<file path="config.mk">
export PLATFORM = asap7
export DESIGN_NAME = timer_regs
export DESIGN_NICKNAME = d
export VERILOG_FILES = /design/src/rtl/timer_regs_pkg.sv /design/src/rtl/timer_prescaler.sv /design/src/rtl/timer_regs.sv
export SDC_FILE = /design/constraint.sdc
export NUM_CORES = 1
export LEC_CHECK = 0
export BUFFER_PORTS_ARGS = -buffer_cell BUFx2_ASAP7_75t_R
export CORE_MARGIN = 1.2
export CORE_UTILIZATION = 45
export CORNER = TC
export CTS_CLUSTER_DIAMETER = 20
export CTS_CLUSTER_SIZE = 40
export DETAILED_ROUTE_END_ITERATION = 8
export GPL_TIMING_DRIVEN = 0
export HOLD_SLACK_MARGIN = 8.0
export PLACE_DENSITY = 0.66
export RECOVER_POWER = 100
export SETUP_SLACK_MARGIN = 15.0
export SLEW_MARGIN = 25
export SYNTH_ARGS = -nofsm -noshare
export SYNTH_HDL_FRONTEND = slang
export SYNTH_HIERARCHICAL = 1
export SYNTH_MINIMUM_KEEP_SIZE = 0
export SYNTH_SLANG_ARGS = --single-unit
export TNS_END_PERCENT = 20
</file>
<file path="constraint.sdc">
# times in ps, capacitances in fF
create_clock -name clk -period 550 [get_ports clk]
set_clock_uncertainty 15 [all_clocks]
set_input_delay 82.5 -clock clk [delete_from_list [all_inputs] [get_ports clk]]
set_output_delay 82.5 -clock clk [all_outputs]
set_load 5 [all_outputs]
</file>
<file path="src/rtl/timer_regs_pkg.sv">
// Shared register map, CTRL bit positions and byte-lane helpers for the timer block.
// Pure declarations; no timing or flow control of its own.
package timer_regs_pkg;

  localparam int REG_W = 32;

  // Word indices (usr_addr[7:2]) and the matching byte offsets
  localparam logic [5:0] IDX_CTRL     = 6'h00;
  localparam logic [5:0] IDX_STATUS   = 6'h01;
  localparam logic [5:0] IDX_COUNT_LO = 6'h02;
  localparam logic [5:0] IDX_COUNT_HI = 6'h03;
  localparam logic [5:0] IDX_CMP_LO   = 6'h04;
  localparam logic [5:0] IDX_CMP_HI   = 6'h05;

  localparam logic [7:0] OFF_CTRL     = {IDX_CTRL, 2'b00};
  localparam logic [7:0] OFF_STATUS   = {IDX_STATUS, 2'b00};
  localparam logic [7:0] OFF_COUNT_LO = {IDX_COUNT_LO, 2'b00};
  localparam logic [7:0] OFF_COUNT_HI = {IDX_COUNT_HI, 2'b00};
  localparam logic [7:0] OFF_CMP_LO   = {IDX_CMP_LO, 2'b00};
  localparam logic [7:0] OFF_CMP_HI   = {IDX_CMP_HI, 2'b00};

  localparam int CTRL_EN_BIT          = 0;
  localparam int CTRL_IRQ_EN_BIT      = 1;
  localparam int CTRL_AUTO_RELOAD_BIT = 2;
  localparam int CTRL_PRESCALE_LSB    = 8;
  localparam int STATUS_MATCH_BIT     = 0;

  typedef struct packed {
    logic [7:0] prescale;
    logic       auto_reload;
    logic       irq_en;
    logic       en;
  } ctrl_t;

  function automatic logic [REG_W-1:0] apply_wstrb(input logic [REG_W-1:0] old_val,
                                                   input logic [REG_W-1:0] wdata,
                                                   input logic [3:0]       strb);
    logic [REG_W-1:0] res;
    res = old_val;
    for (int b = 0; b < 4; b++) begin
      if (strb[b]) res[8*b +: 8] = wdata[8*b +: 8];
    end
    return res;
  endfunction

  function automatic logic [REG_W-1:0] ctrl_to_word(input ctrl_t c);
    logic [REG_W-1:0] w;
    w = '0;
    w[CTRL_EN_BIT]                  = c.en;
    w[CTRL_IRQ_EN_BIT]              = c.irq_en;
    w[CTRL_AUTO_RELOAD_BIT]         = c.auto_reload;
    w[CTRL_PRESCALE_LSB +: 8]       = c.prescale;
    return w;
  endfunction

endpackage

</file>
<file path="src/rtl/timer_prescaler.sv">
// Prescale divider: tick is high for one cycle every prescale+1 enabled cycles.
// Tick is combinational from the counter state; no backpressure, holds at 0 while disabled.
module timer_prescaler (
  input  logic       clk,
  input  logic       rst,
  input  logic       en,
  input  logic [7:0] prescale,
  output logic       tick
);

  logic [7:0] cnt;

  assign tick = en && (cnt == prescale);

  // >= also recovers cleanly if prescale is lowered below the running count
  always_ff @(posedge clk) begin
    if (rst || !en) begin
      cnt <= 8'd0;
    end else if (cnt >= prescale) begin
      cnt <= 8'd0;
    end else begin
      cnt <= cnt + 8'd1;
    end
  end

endmodule

</file>
<file path="src/rtl/timer_regs.sv">
// 64-bit prescaled timer with compare/match interrupt behind a simple register port.
// Reads are zero-latency combinational, writes land on the usr_wen edge; no backpressure.
module timer_regs
  import timer_regs_pkg::*;
#(
  parameter int ADDR_WIDTH = 32,
  parameter int DATA_WIDTH = 32
) (
  input  logic                    clk,
  input  logic                    rst,
  input  logic [ADDR_WIDTH-1:0]   usr_addr,
  input  logic [DATA_WIDTH-1:0]   usr_wdata,
  input  logic [DATA_WIDTH/8-1:0] usr_wstrb,
  input  logic                    usr_wen,
  input  logic                    usr_ren,
  output logic [DATA_WIDTH-1:0]   usr_rdata,
  output logic                    irq
);

  logic [5:0]  idx;
  logic        unused_addr;
  ctrl_t       ctrl;
  logic        match;
  logic [63:0] count;
  logic [63:0] cmp;
  logic [31:0] shadow_hi;
  logic        tick;

  logic        cnt_hit;
  logic        match_clr;
  logic [63:0] tick_val;
  logic [31:0] lo_nxt;
  logic [31:0] hi_nxt;

  assign idx         = usr_addr[7:2];
  assign unused_addr = ^{usr_addr[ADDR_WIDTH-1:8], usr_addr[1:0]};

  timer_prescaler u_prescaler (
    .clk      (clk),
    .rst      (rst),
    .en       (ctrl.en),
    .prescale (ctrl.prescale),
    .tick     (tick)
  );

  assign cnt_hit   = (count == cmp);
  assign match_clr = usr_wen && (idx == IDX_STATUS) &&
                     usr_wstrb[0] && usr_wdata[STATUS_MATCH_BIT];
  assign irq       = match & ctrl.irq_en;

  // A bus write to one count half overrides its tick update; the other half still advances
  always_comb begin
    tick_val = (ctrl.auto_reload && cnt_hit) ? 64'd0 : count + 64'd1;
    lo_nxt   = tick ? tick_val[31:0]  : count[31:0];
    hi_nxt   = tick ? tick_val[63:32] : count[63:32];
    if (usr_wen && (idx == IDX_COUNT_LO)) lo_nxt = apply_wstrb(count[31:0], usr_wdata, usr_wstrb);
    if (usr_wen && (idx == IDX_COUNT_HI)) hi_nxt = apply_wstrb(count[63:32], usr_wdata, usr_wstrb);
  end

  always_ff @(posedge clk) begin
    if (rst) begin
      ctrl      <= '0;
      match     <= 1'b0;
      count     <= 64'd0;
      cmp       <= '1;
      shadow_hi <= 32'd0;
    end else begin
      if (usr_wen && (idx == IDX_CTRL)) begin
        if (usr_wstrb[0]) begin
          ctrl.en          <= usr_wdata[CTRL_EN_BIT];
          ctrl.irq_en      <= usr_wdata[CTRL_IRQ_EN_BIT];
          ctrl.auto_reload <= usr_wdata[CTRL_AUTO_RELOAD_BIT];
        end
        if (usr_wstrb[1]) ctrl.prescale <= usr_wdata[CTRL_PRESCALE_LSB +: 8];
      end
      if (usr_wen && (idx == IDX_CMP_LO)) cmp[31:0]  <= apply_wstrb(cmp[31:0], usr_wdata, usr_wstrb);
      if (usr_wen && (idx == IDX_CMP_HI)) cmp[63:32] <= apply_wstrb(cmp[63:32], usr_wdata, usr_wstrb);
      count <= {hi_nxt, lo_nxt};
      match <= (tick && cnt_hit) || (match && !match_clr);
      // Reading LO freezes HI so a following HI read pairs with it across carries
      if (usr_ren && (idx == IDX_COUNT_LO)) shadow_hi <= count[63:32];
    end
  end

  always_comb begin
    usr_rdata = '0;
    case (idx)
      IDX_CTRL:     usr_rdata = ctrl_to_word(ctrl);
      IDX_STATUS:   usr_rdata[STATUS_MATCH_BIT] = match;
      IDX_COUNT_LO: usr_rdata = count[31:0];
      IDX_COUNT_HI: usr_rdata = shadow_hi;
      IDX_CMP_LO:   usr_rdata = cmp[31:0];
      IDX_CMP_HI:   usr_rdata = cmp[63:32];
      default:      usr_rdata = '0;
    endcase
  end

endmodule

</file>
* Word level (Yosys, flattened, before mapping)
Index checks and enable logic that the tools add are counted.
** Word-level totals
- Bits of input ports :: 72
- Register bits :: 180
- Word-level logic and storage cells :: 92
- Memory bits (writable) :: 0
- Latch bits :: 0
- Output and inout bits :: 33
- Bits in read-only memories :: 0
- Memories :: 0
** Operators by class
- Reduce and logical (&&, ||, !) cells :: 39
- Divide/modulo/power cells :: 0
- Equality and inequality tests :: 15
- Magnitude comparators :: 1
- Multipliers :: 0
- Bitwise operators :: 1
- $add $sub $neg :: 2
- Mux-type cells :: 11
- Shifts and indexed selects :: 0
** Operator list (number)
- $pmux 31 s5 :: 1
- $mux 32 :: 4
- $add 64x1->64 const B :: 1
- $eq 64x64->1 :: 1
- $mux 64 :: 1
- $reduce_and 2->1 :: 18
- $mux 8 :: 4
- $ne 2x2->1 const B :: 8
- $logic_and 1x1->1 :: 13
- $eq 6x2->1 const B :: 2
- $eq 6x3->1 const B :: 2
- $add 8x1->8 const B :: 1
- $eq 8x8->1 :: 1
- $ge 8x8->1 :: 1
- $eq 6x1->1 const B :: 1
- $logic_not 6->1 :: 1
- $pmux 1 s6 :: 1
- $reduce_bool 2->1 :: 2
- $logic_not 1->1 :: 2
- $logic_or 1x1->1 :: 2
- $reduce_or 2->1 :: 1
- $and 1x1->1 :: 1

* Logic depth before layout (Yosys ltp)
Gate-level depths: netlist of the first run.
- Depth after elaboration :: 7
- Mapped depth :: 11
- Depth with buffers taken out :: 9

* Cells and area by module
Netlist of the first run, hierarchy kept.
** Modules (own cells, without submodules)
- timer_regs :: instances 1, seq. area each 50.155 um^2, area an instance 162.698 um^2, cells an instance 1267
- timer_prescaler :: instances 1, seq. area each 2.333 um^2, area an instance 7.684 um^2, cells an instance 54

* Least setup slack after synthesis of the first run
OpenSTA, ideal clock, no wires.
- Kind :: register -> register
- Start :: reg count[1]
- End :: reg count[56]
- Setup slack :: 151.5 ps
- Data required time :: 514.0 ps
- Period minus slack after synthesis :: 398.5 ps
- Buffers on the path :: 2
- Stages on the path, launching flop included :: 10
- Arrival time :: 362.5 ps
- Setup time :: 21.0 ps
- Cell sequence :: DFFHQNx1 > OR4x2 > OR4x1 > OR3x1 > BUFx3 > OR3x1 > BUFx6f > OA21x2 > OR4x1 > AOI221x1
** On the way
- Word-level cells in the longest chain between the ends :: 5
- Elaborated cells on any way between the ends :: 6
- Classes of those cells :: add/sub: 1; eq/ne: 1; mux: 3; reduce/logical: 1
** Ends and longest elaborated chain
- start, declared :: RTL line timer_regs.sv:24 : logic [63:0] count;
- start signal, assigned :: RTL line timer_regs.sv:78 : count <= {hi_nxt, lo_nxt};
- branches (longest 2 deep; another with $add 64x1->64)
- $mux 64 (*) :: RTL line timer_regs.sv:53 : tick_val = (ctrl.auto_reload && cnt_hit) ? 64'd0 : count + 64'd1;
- $mux 32 (*) :: RTL line timer_regs.sv:55 : hi_nxt = tick ? tick_val[63:32] : count[63:32];
- $mux 32 (*) :: RTL line timer_regs.sv:57 : if (usr_wen && (idx == IDX_COUNT_HI)) hi_nxt = apply_wstrb(count[63:32], usr_wdata, usr_wstrb);
Mark *: on every way between the ends. The select of a mux whose other input is x is not followed.
A chain may end at the register's enable or synchronous reset.

* Final worst setup path of the first run
- Start :: in usr_addr[5]
- End :: out usr_rdata[20]
** On the way
- Word-level cells in the longest chain between the ends :: 2
- Elaborated cells on any way between the ends :: 6
- Classes of those cells :: eq/ne: 4; mux: 1; reduce/logical: 1
** Ends and longest elaborated chain
- start, declared :: RTL line timer_regs.sv:11 : input logic [ADDR_WIDTH-1:0] usr_addr,
- $eq 6x3->1, or another cell as far along :: RTL line timer_regs.sv:87 : case (idx)
- $pmux 31 s5 (*) :: RTL line timer_regs.sv:87
- end, declared :: RTL line timer_regs.sv:16 : output logic [DATA_WIDTH-1:0] usr_rdata,
Mark *: on every way between the ends. The rest lies on a longest branch, timed or not.

==> flow_summary.ini, run 1 <==
[outcome]
result_of_the_run = complete, no violations

[power]
p_leak_nw = 193
worst_ir_drop_vdd_v = 0.00179
power-per-cell-area_nw_per_um2 = 4350

[cts]
post_cts.resized_instances = 0
post-cts-setup-buffers = 0
clk_transition_reported_paths_ps = 20
tritoncts = built
clockBufferDepth = 2
htree_num_levels = 4
cts.hold.buffers_added = 2
clk_root_buffer_cell = BUFx4_ASAP7_75t_R
total_clock_sinks = 180
cts_buffers = 17
clock_latency_ps = 92

[yosys]
yosysTopAreaCell = DFFHQNx1_ASAP7_75t_R
synth-main-ff-cell = DFFHQNx1_ASAP7_75t_R
synth_area_sq_um = 170
yosysWarnings = 33
post_synth_main_area_contributors = DFFHQNx1_ASAP7_75t_R (31%), NAND2x1_ASAP7_75t_R (7.7%), XOR2x2_ASAP7_75t_R (6.7%), AO21x1_ASAP7_75t_R (5.1%), AOI221x1_ASAP7_75t_R (4.8%)
yosysUniqueCellTypes = 39
avgSynthCellArea_sq_um = 0.129
netlist_top_cells_count = DFFHQNx1_ASAP7_75t_R (180), NAND2x1_ASAP7_75t_R (149), AO21x1_ASAP7_75t_R (100), BUFx2_ASAP7_75t_R (100), OR2x2_ASAP7_75t_R (84)
synth_cells = 1321
yosys_register_bits = 180
yosys.area.top_type_share = 0.308
async_flop_share = 0
share_of_the_yosys_chip_area_belonging_to_registers = 0.308
leading_cell_type_by_number_of_instances_after_synthesis = DFFHQNx1_ASAP7_75t_R
mapped_nets = 1393

[global_route]
grt_overflow = 0
grt.total_usage = 0.131
global_route_wire_length_before_repair_microns = 7550
maximum_number_of_pins_on_one_net_before_global_route_repair = 17
vias_in_the_first_global_route = 11986

[critical_path]
worst_path_arrival_time_ps = 376
rrSetupSlack_ps = 95
timing.critical_path.fanout_max = 10
cp.required_ps = 453
worstSetupStartpointType = primary input
worst-setup-path-type = primary input to output pin
worstSetupEndpointType = output pin

[drt]
drtPass1Iterations = 4
wl_per_cell_microns = 3.37
highest_metal_used = M6
detail_route.drc_violations = 0
drt.antenna.violating_nets = 0
routed_via_density = 8.81
detailedRoute.firstIterationViolations = 355
m4_layer_wire_length_in_the_routed_design_microns = 690
m2Wirelength_microns = 1950
num_vias = 13873
m3WireLength_microns = 2570
routed_wirelength_microns = 5320

[run]
maxCapViolCount = 0

[sta]
tightest_slew_ps = 102
final_hold_viol_count = 0
maxClockFrequency_mhz = 2110
number_of_failing_setup_endpoints_in_the_final_timing_report = 0
maxSlewHeadroom = 0.680
timing.setup.tns_ps = 0
final.period_utilization = 0.861
postLayoutSetupSlackWorst_ps = 76.6
minimum_clock_period_ps = 473
maxSlewViolCount = 0
rsz0062_at_grt = false

[placed_design]
port_buffers = 77
pre_cts_worst_setup_slack_ps = 79.7
post_dp_cell_area_sq_um = 180
routabilityCongestion = 0.643
dp.final_hpwl_microns = 4060

[floorplan]
die_ar_sq_um = 478
die_width_microns = 21.9
core_area_sq_um = 372
chipHeight_microns = 21.9
fp-row-count = 71
ios = 105
initial_core_util = 0.458

[cells_and_area]
postLayoutCellArea_sq_um = 186
layout.nets = 1492
syn_to_final_growth_pct = 9.26
n_antenna_cell = 0
final_layout_size_suffix_gt1_frac = 0.382

[hold_path]
hold_path.class = primary input to flop
[routing by layer]
layer  global-route usage  up-vias
M5                 0.0211        8
M4                 0.0443      106
M1                      -     4952
M2                  0.306     7722
M6                      0        0
M7                      0        -
M3                  0.264     1085
[placed cells by master (no fill, tap or decap), drive strengths merged, types with 54 or more instances in the layout]
cell / count
XOR2: 71
OR2: 84
AO21: 101
OR4: 73
OA211: 54
INV: 90
OR3: 72
NAND2: 149
DFFHQN: 180
BUF: 217
[critical path: stages]
cell,delay [ps]
BUFx2_ASAP7_75t_R,19
OR4x1_ASAP7_75t_R,56
OR3x1_ASAP7_75t_R,54
BUFx2_ASAP7_75t_R,49
BUFx2_ASAP7_75t_R,53
OAI21x1_ASAP7_75t_R,21
BUFx2_ASAP7_75t_R,32
[state kept, by name, indices dropped and copies added (netlist names)]
register	flops
shadow_hi	32
u_prescaler/cnt	8
ctrl	11
count	64
match	1
cmp	64
[cell type report]
type / count / area, sq um
clock inverter: 7 / 0.612
buffer: 112 / 8.43
clock buffer: 25 / 5.35
tap: 142 / 4.14
sequential: 180 / 52.5
inverter: 83 / 3.63
fill: 1888 / 185
multi-input combinational: 946 / 106
timing repair buffer: 80 / 5.83
[kinds of logic (layout without fill, tap and decap cells)]
logic type | Yosys count | in the layout | synth area share
buffers and inverters | 195 | 307 | 0.0715
DFF | 180 | 180 | 0.308
xor gates and xnor gates | 86 | 86 | 0.0810
and+or+nand+nor | 481 | 481 | 0.262
AOI/OAI and AO/OA | 377 | 377 | 0.276
adders and majority gates | 2 | 2 | 0.00154
[stage by stage]
step            util  cells  hold WS [ps]  power [mW]
4_1_cts        0.501   1574          10.1       0.810
3_3_place_gp   0.485   1540          53.9       0.456
6_report       0.501   1575          12.1       0.811
3_5_place_dp   0.485   1540          54.6       0.456
2_1_floorplan      -   1321          49.2       0.434
5_1_grt        0.501   1575          8.27       0.824
[path summary, 6_finish.rpt]
path | from | to | cells after the start
max | usr_addr[5] | usr_rdata[20] | 7
min | usr_wdata[5] | count[5] | 3
max reg2reg | count[1] | count[56] | 9
min reg2reg | count[9] | count[9] | 1
[report_power, final]
part	total, mW	internal, mW	switching (mW)
clock	0.368	0.210	0.158
sequential	0.392	0.389	0.00211
combinational	0.0510	0.0178	0.0330
total	0.811	0.617	0.193
(Power assumes the default switching activity.)
==> run 2, diff against run 1 <==
Settings changed: CELL_PAD_IN_SITES_DETAIL_PLACEMENT from default to 1, CELL_PAD_IN_SITES_GLOBAL_PLACEMENT from default to 1, CTS_CLUSTER_DIAMETER 20 to default, PLACE_DENSITY 0.66 to 0.78.
==> run 2 against run 1 <==
Against the previous run: sequential share of layout area rose by 0.12 points; sequential power barely moved; register-to-register slack got worse by 7 ps; worst setup slack got worse by 2.3 ps; core utilization fell by 0.22 points; first-iteration DRC count fell by 21%; total power fell by 4.0%.
==> flow_summary.ini, run 2 (synthesis results as in run 1) <==
[cells_and_area]
layout_common_cells = BUFx2_ASAP7_75t_R (187), DFFHQNx1_ASAP7_75t_R (180), NAND2x1_ASAP7_75t_R (149)
n_antenna_cell = 0
regArea_sq_um = 52.5
mostFrequentLayoutCell = BUFx2_ASAP7_75t_R
filler_cell_count = 2487
layout.nets = 1491
final_layout_size_suffix_gt1_frac = 0.382
syn_to_final_growth_pct = 8.78
multi_input_area_sq_um = 106
top_regs = cmp (64), count (64), shadow_hi (32)

[global_route]
grt.total_usage = 0.137
maximum_number_of_pins_on_one_net_before_global_route_repair = 17
grt_overflow = 0
global_route_wire_length_before_repair_microns = 7900
vias_in_the_first_global_route = 12491

[cts]
cts_buffers = 17
clock_latency_ps = 93
tritoncts = built
total_clock_sinks = 180
cts.hold.buffers_added = 2
htree_num_levels = 4
post-cts-setup-buffers = 0
clockBufferDepth = 2
clk_transition_reported_paths_ps = 18
clk_root_buffer_cell = BUFx4_ASAP7_75t_R
post_cts.resized_instances = 0

[critical_path]
cp.required_ps = 453
worst_path_arrival_time_ps = 378
worstSetupEndpointType = output pin
worstSetupStartpointType = primary input
timing.critical_path.fanout_max = 10
worst-setup-path-type = primary input to output pin
r2r.worst_path.cells = 9
rrSetupSlack_ps = 88

[sta]
final.period_utilization = 0.865
rsz0062_at_grt = false
timing.setup.tns_ps = 0
final_hold_viol_count = 0
maxSlewHeadroom = 0.682
maxSlewViolCount = 0
maxClockFrequency_mhz = 2100
tightest_slew_ps = 102
number_of_failing_setup_endpoints_in_the_final_timing_report = 0
minimum_clock_period_ps = 476

[floorplan]
die_ar_sq_um = 478
chipHeight_microns = 21.9
die_width_microns = 21.9
ios = 105
fp-row-count = 71
core_area_sq_um = 372
initial_core_util = 0.458

[power]
power-per-cell-area_nw_per_um2 = 4200
total_power_mw = 0.778
p_leak_nw = 192
worst_ir_drop_vdd_v = 0.00234
swShare = 0.241
power.sequential.fraction = 0.504
internal-power_mw = 0.590
clockPowerShare = 0.430
p_sw_mw = 0.187
gate_power_share = 0.066

[drt]
routed_via_density = 8.98
detail_route.drc_violations = 0
drtPass1Iterations = 4
num_vias = 14131
drt.antenna.violating_nets = 0
detailedRoute.firstIterationViolations = 282
routed_wirelength_microns = 5600
wl_per_cell_microns = 3.56

[placed_design]
routabilityCongestion = 0.625
dp.final_hpwl_microns = 4260
port_buffers = 77

[hold_path]
timing.hold.worst_path_depth = 3
hold_path.class = primary input to flop

[run]
maxCapViolCount = 0

[outcome]
result_of_the_run = complete, no violations
run 2: changes by cell type in the layout (fill, tap and decap cells not counted):
cell	change
BUFx6f_ASAP7_75t_R	-1
INVx6_ASAP7_75t_R	-1
INVx5_ASAP7_75t_R	-1
BUFx24_ASAP7_75t_R	-2
BUFx2_ASAP7_75t_R	+1
BUFx4f_ASAP7_75t_R	+3
run 2: power by group through the flow:
stage / clock [mW] / combinational, mW / sequential, mW
2_1_floorplan: 0 / 0.0289 / 0.406
6_report: 0.335 / 0.0515 / 0.392
5_1_grt: 0.345 / 0.0531 / 0.391
4_1_cts: 0.333 / 0.0509 / 0.393
3_3_place_gp: 0 / 0.0502 / 0.406
3_5_place_dp: 0 / 0.0506 / 0.406
run 2: worst max-delay path: stages:
cell and delay (ps):
BUFx2_ASAP7_75t_R 19, OR4x1_ASAP7_75t_R 56, OR3x1_ASAP7_75t_R 53, BUFx2_ASAP7_75t_R 48, BUFx2_ASAP7_75t_R 54, OAI21x1_ASAP7_75t_R 23, BUFx2_ASAP7_75t_R 32
run 2: final timing paths:
| path | startpoint | to |
|---|---|---|
| setup reg to reg | count[1] | count[56] |
| hold / removal | usr_wdata[29] | count[61] |
| setup / recovery | usr_addr[5] | usr_rdata[19] |
| hold reg to reg | count[9] | count[9] |
run 2: layout make-up:
class | count | area share
plain buffers | 112 | 0.0451
clock buffers | 27 | 0.0264
clock inverters | 5 | 0.00212
inverters | 83 | 0.0196
multi-input cells | 946 | 0.570
flip-flops and latches | 180 | 0.283
well taps | 142 | 0.0223
repair buffers | 79 | 0.0311
run 2: metal layers:
metal	global-route usage	vias to the layer above	wire, microns
M1	-	4950	-
M2	0.306	7988	2030
M3	0.282	1034	2720
M4	0.0500	151	689
M5	0.0274	8	151
M6	0	0	8
M7	0	-	0
run 2: per-stage QoR:
stage,hold WS [ps],util,instance area [sq um],setup WS [ps],std cells
after CTS,9.33,0.499,186,81.0,1574
after detailed placement,54.4,0.485,180,81.5,1540
after floorplan,49.2,-,170,151,1321
after global routing,9.36,0.499,185,70.3,1574
final,12.3,0.499,185,74.3,1574
after global placement,53.7,0.485,180,81.9,1540
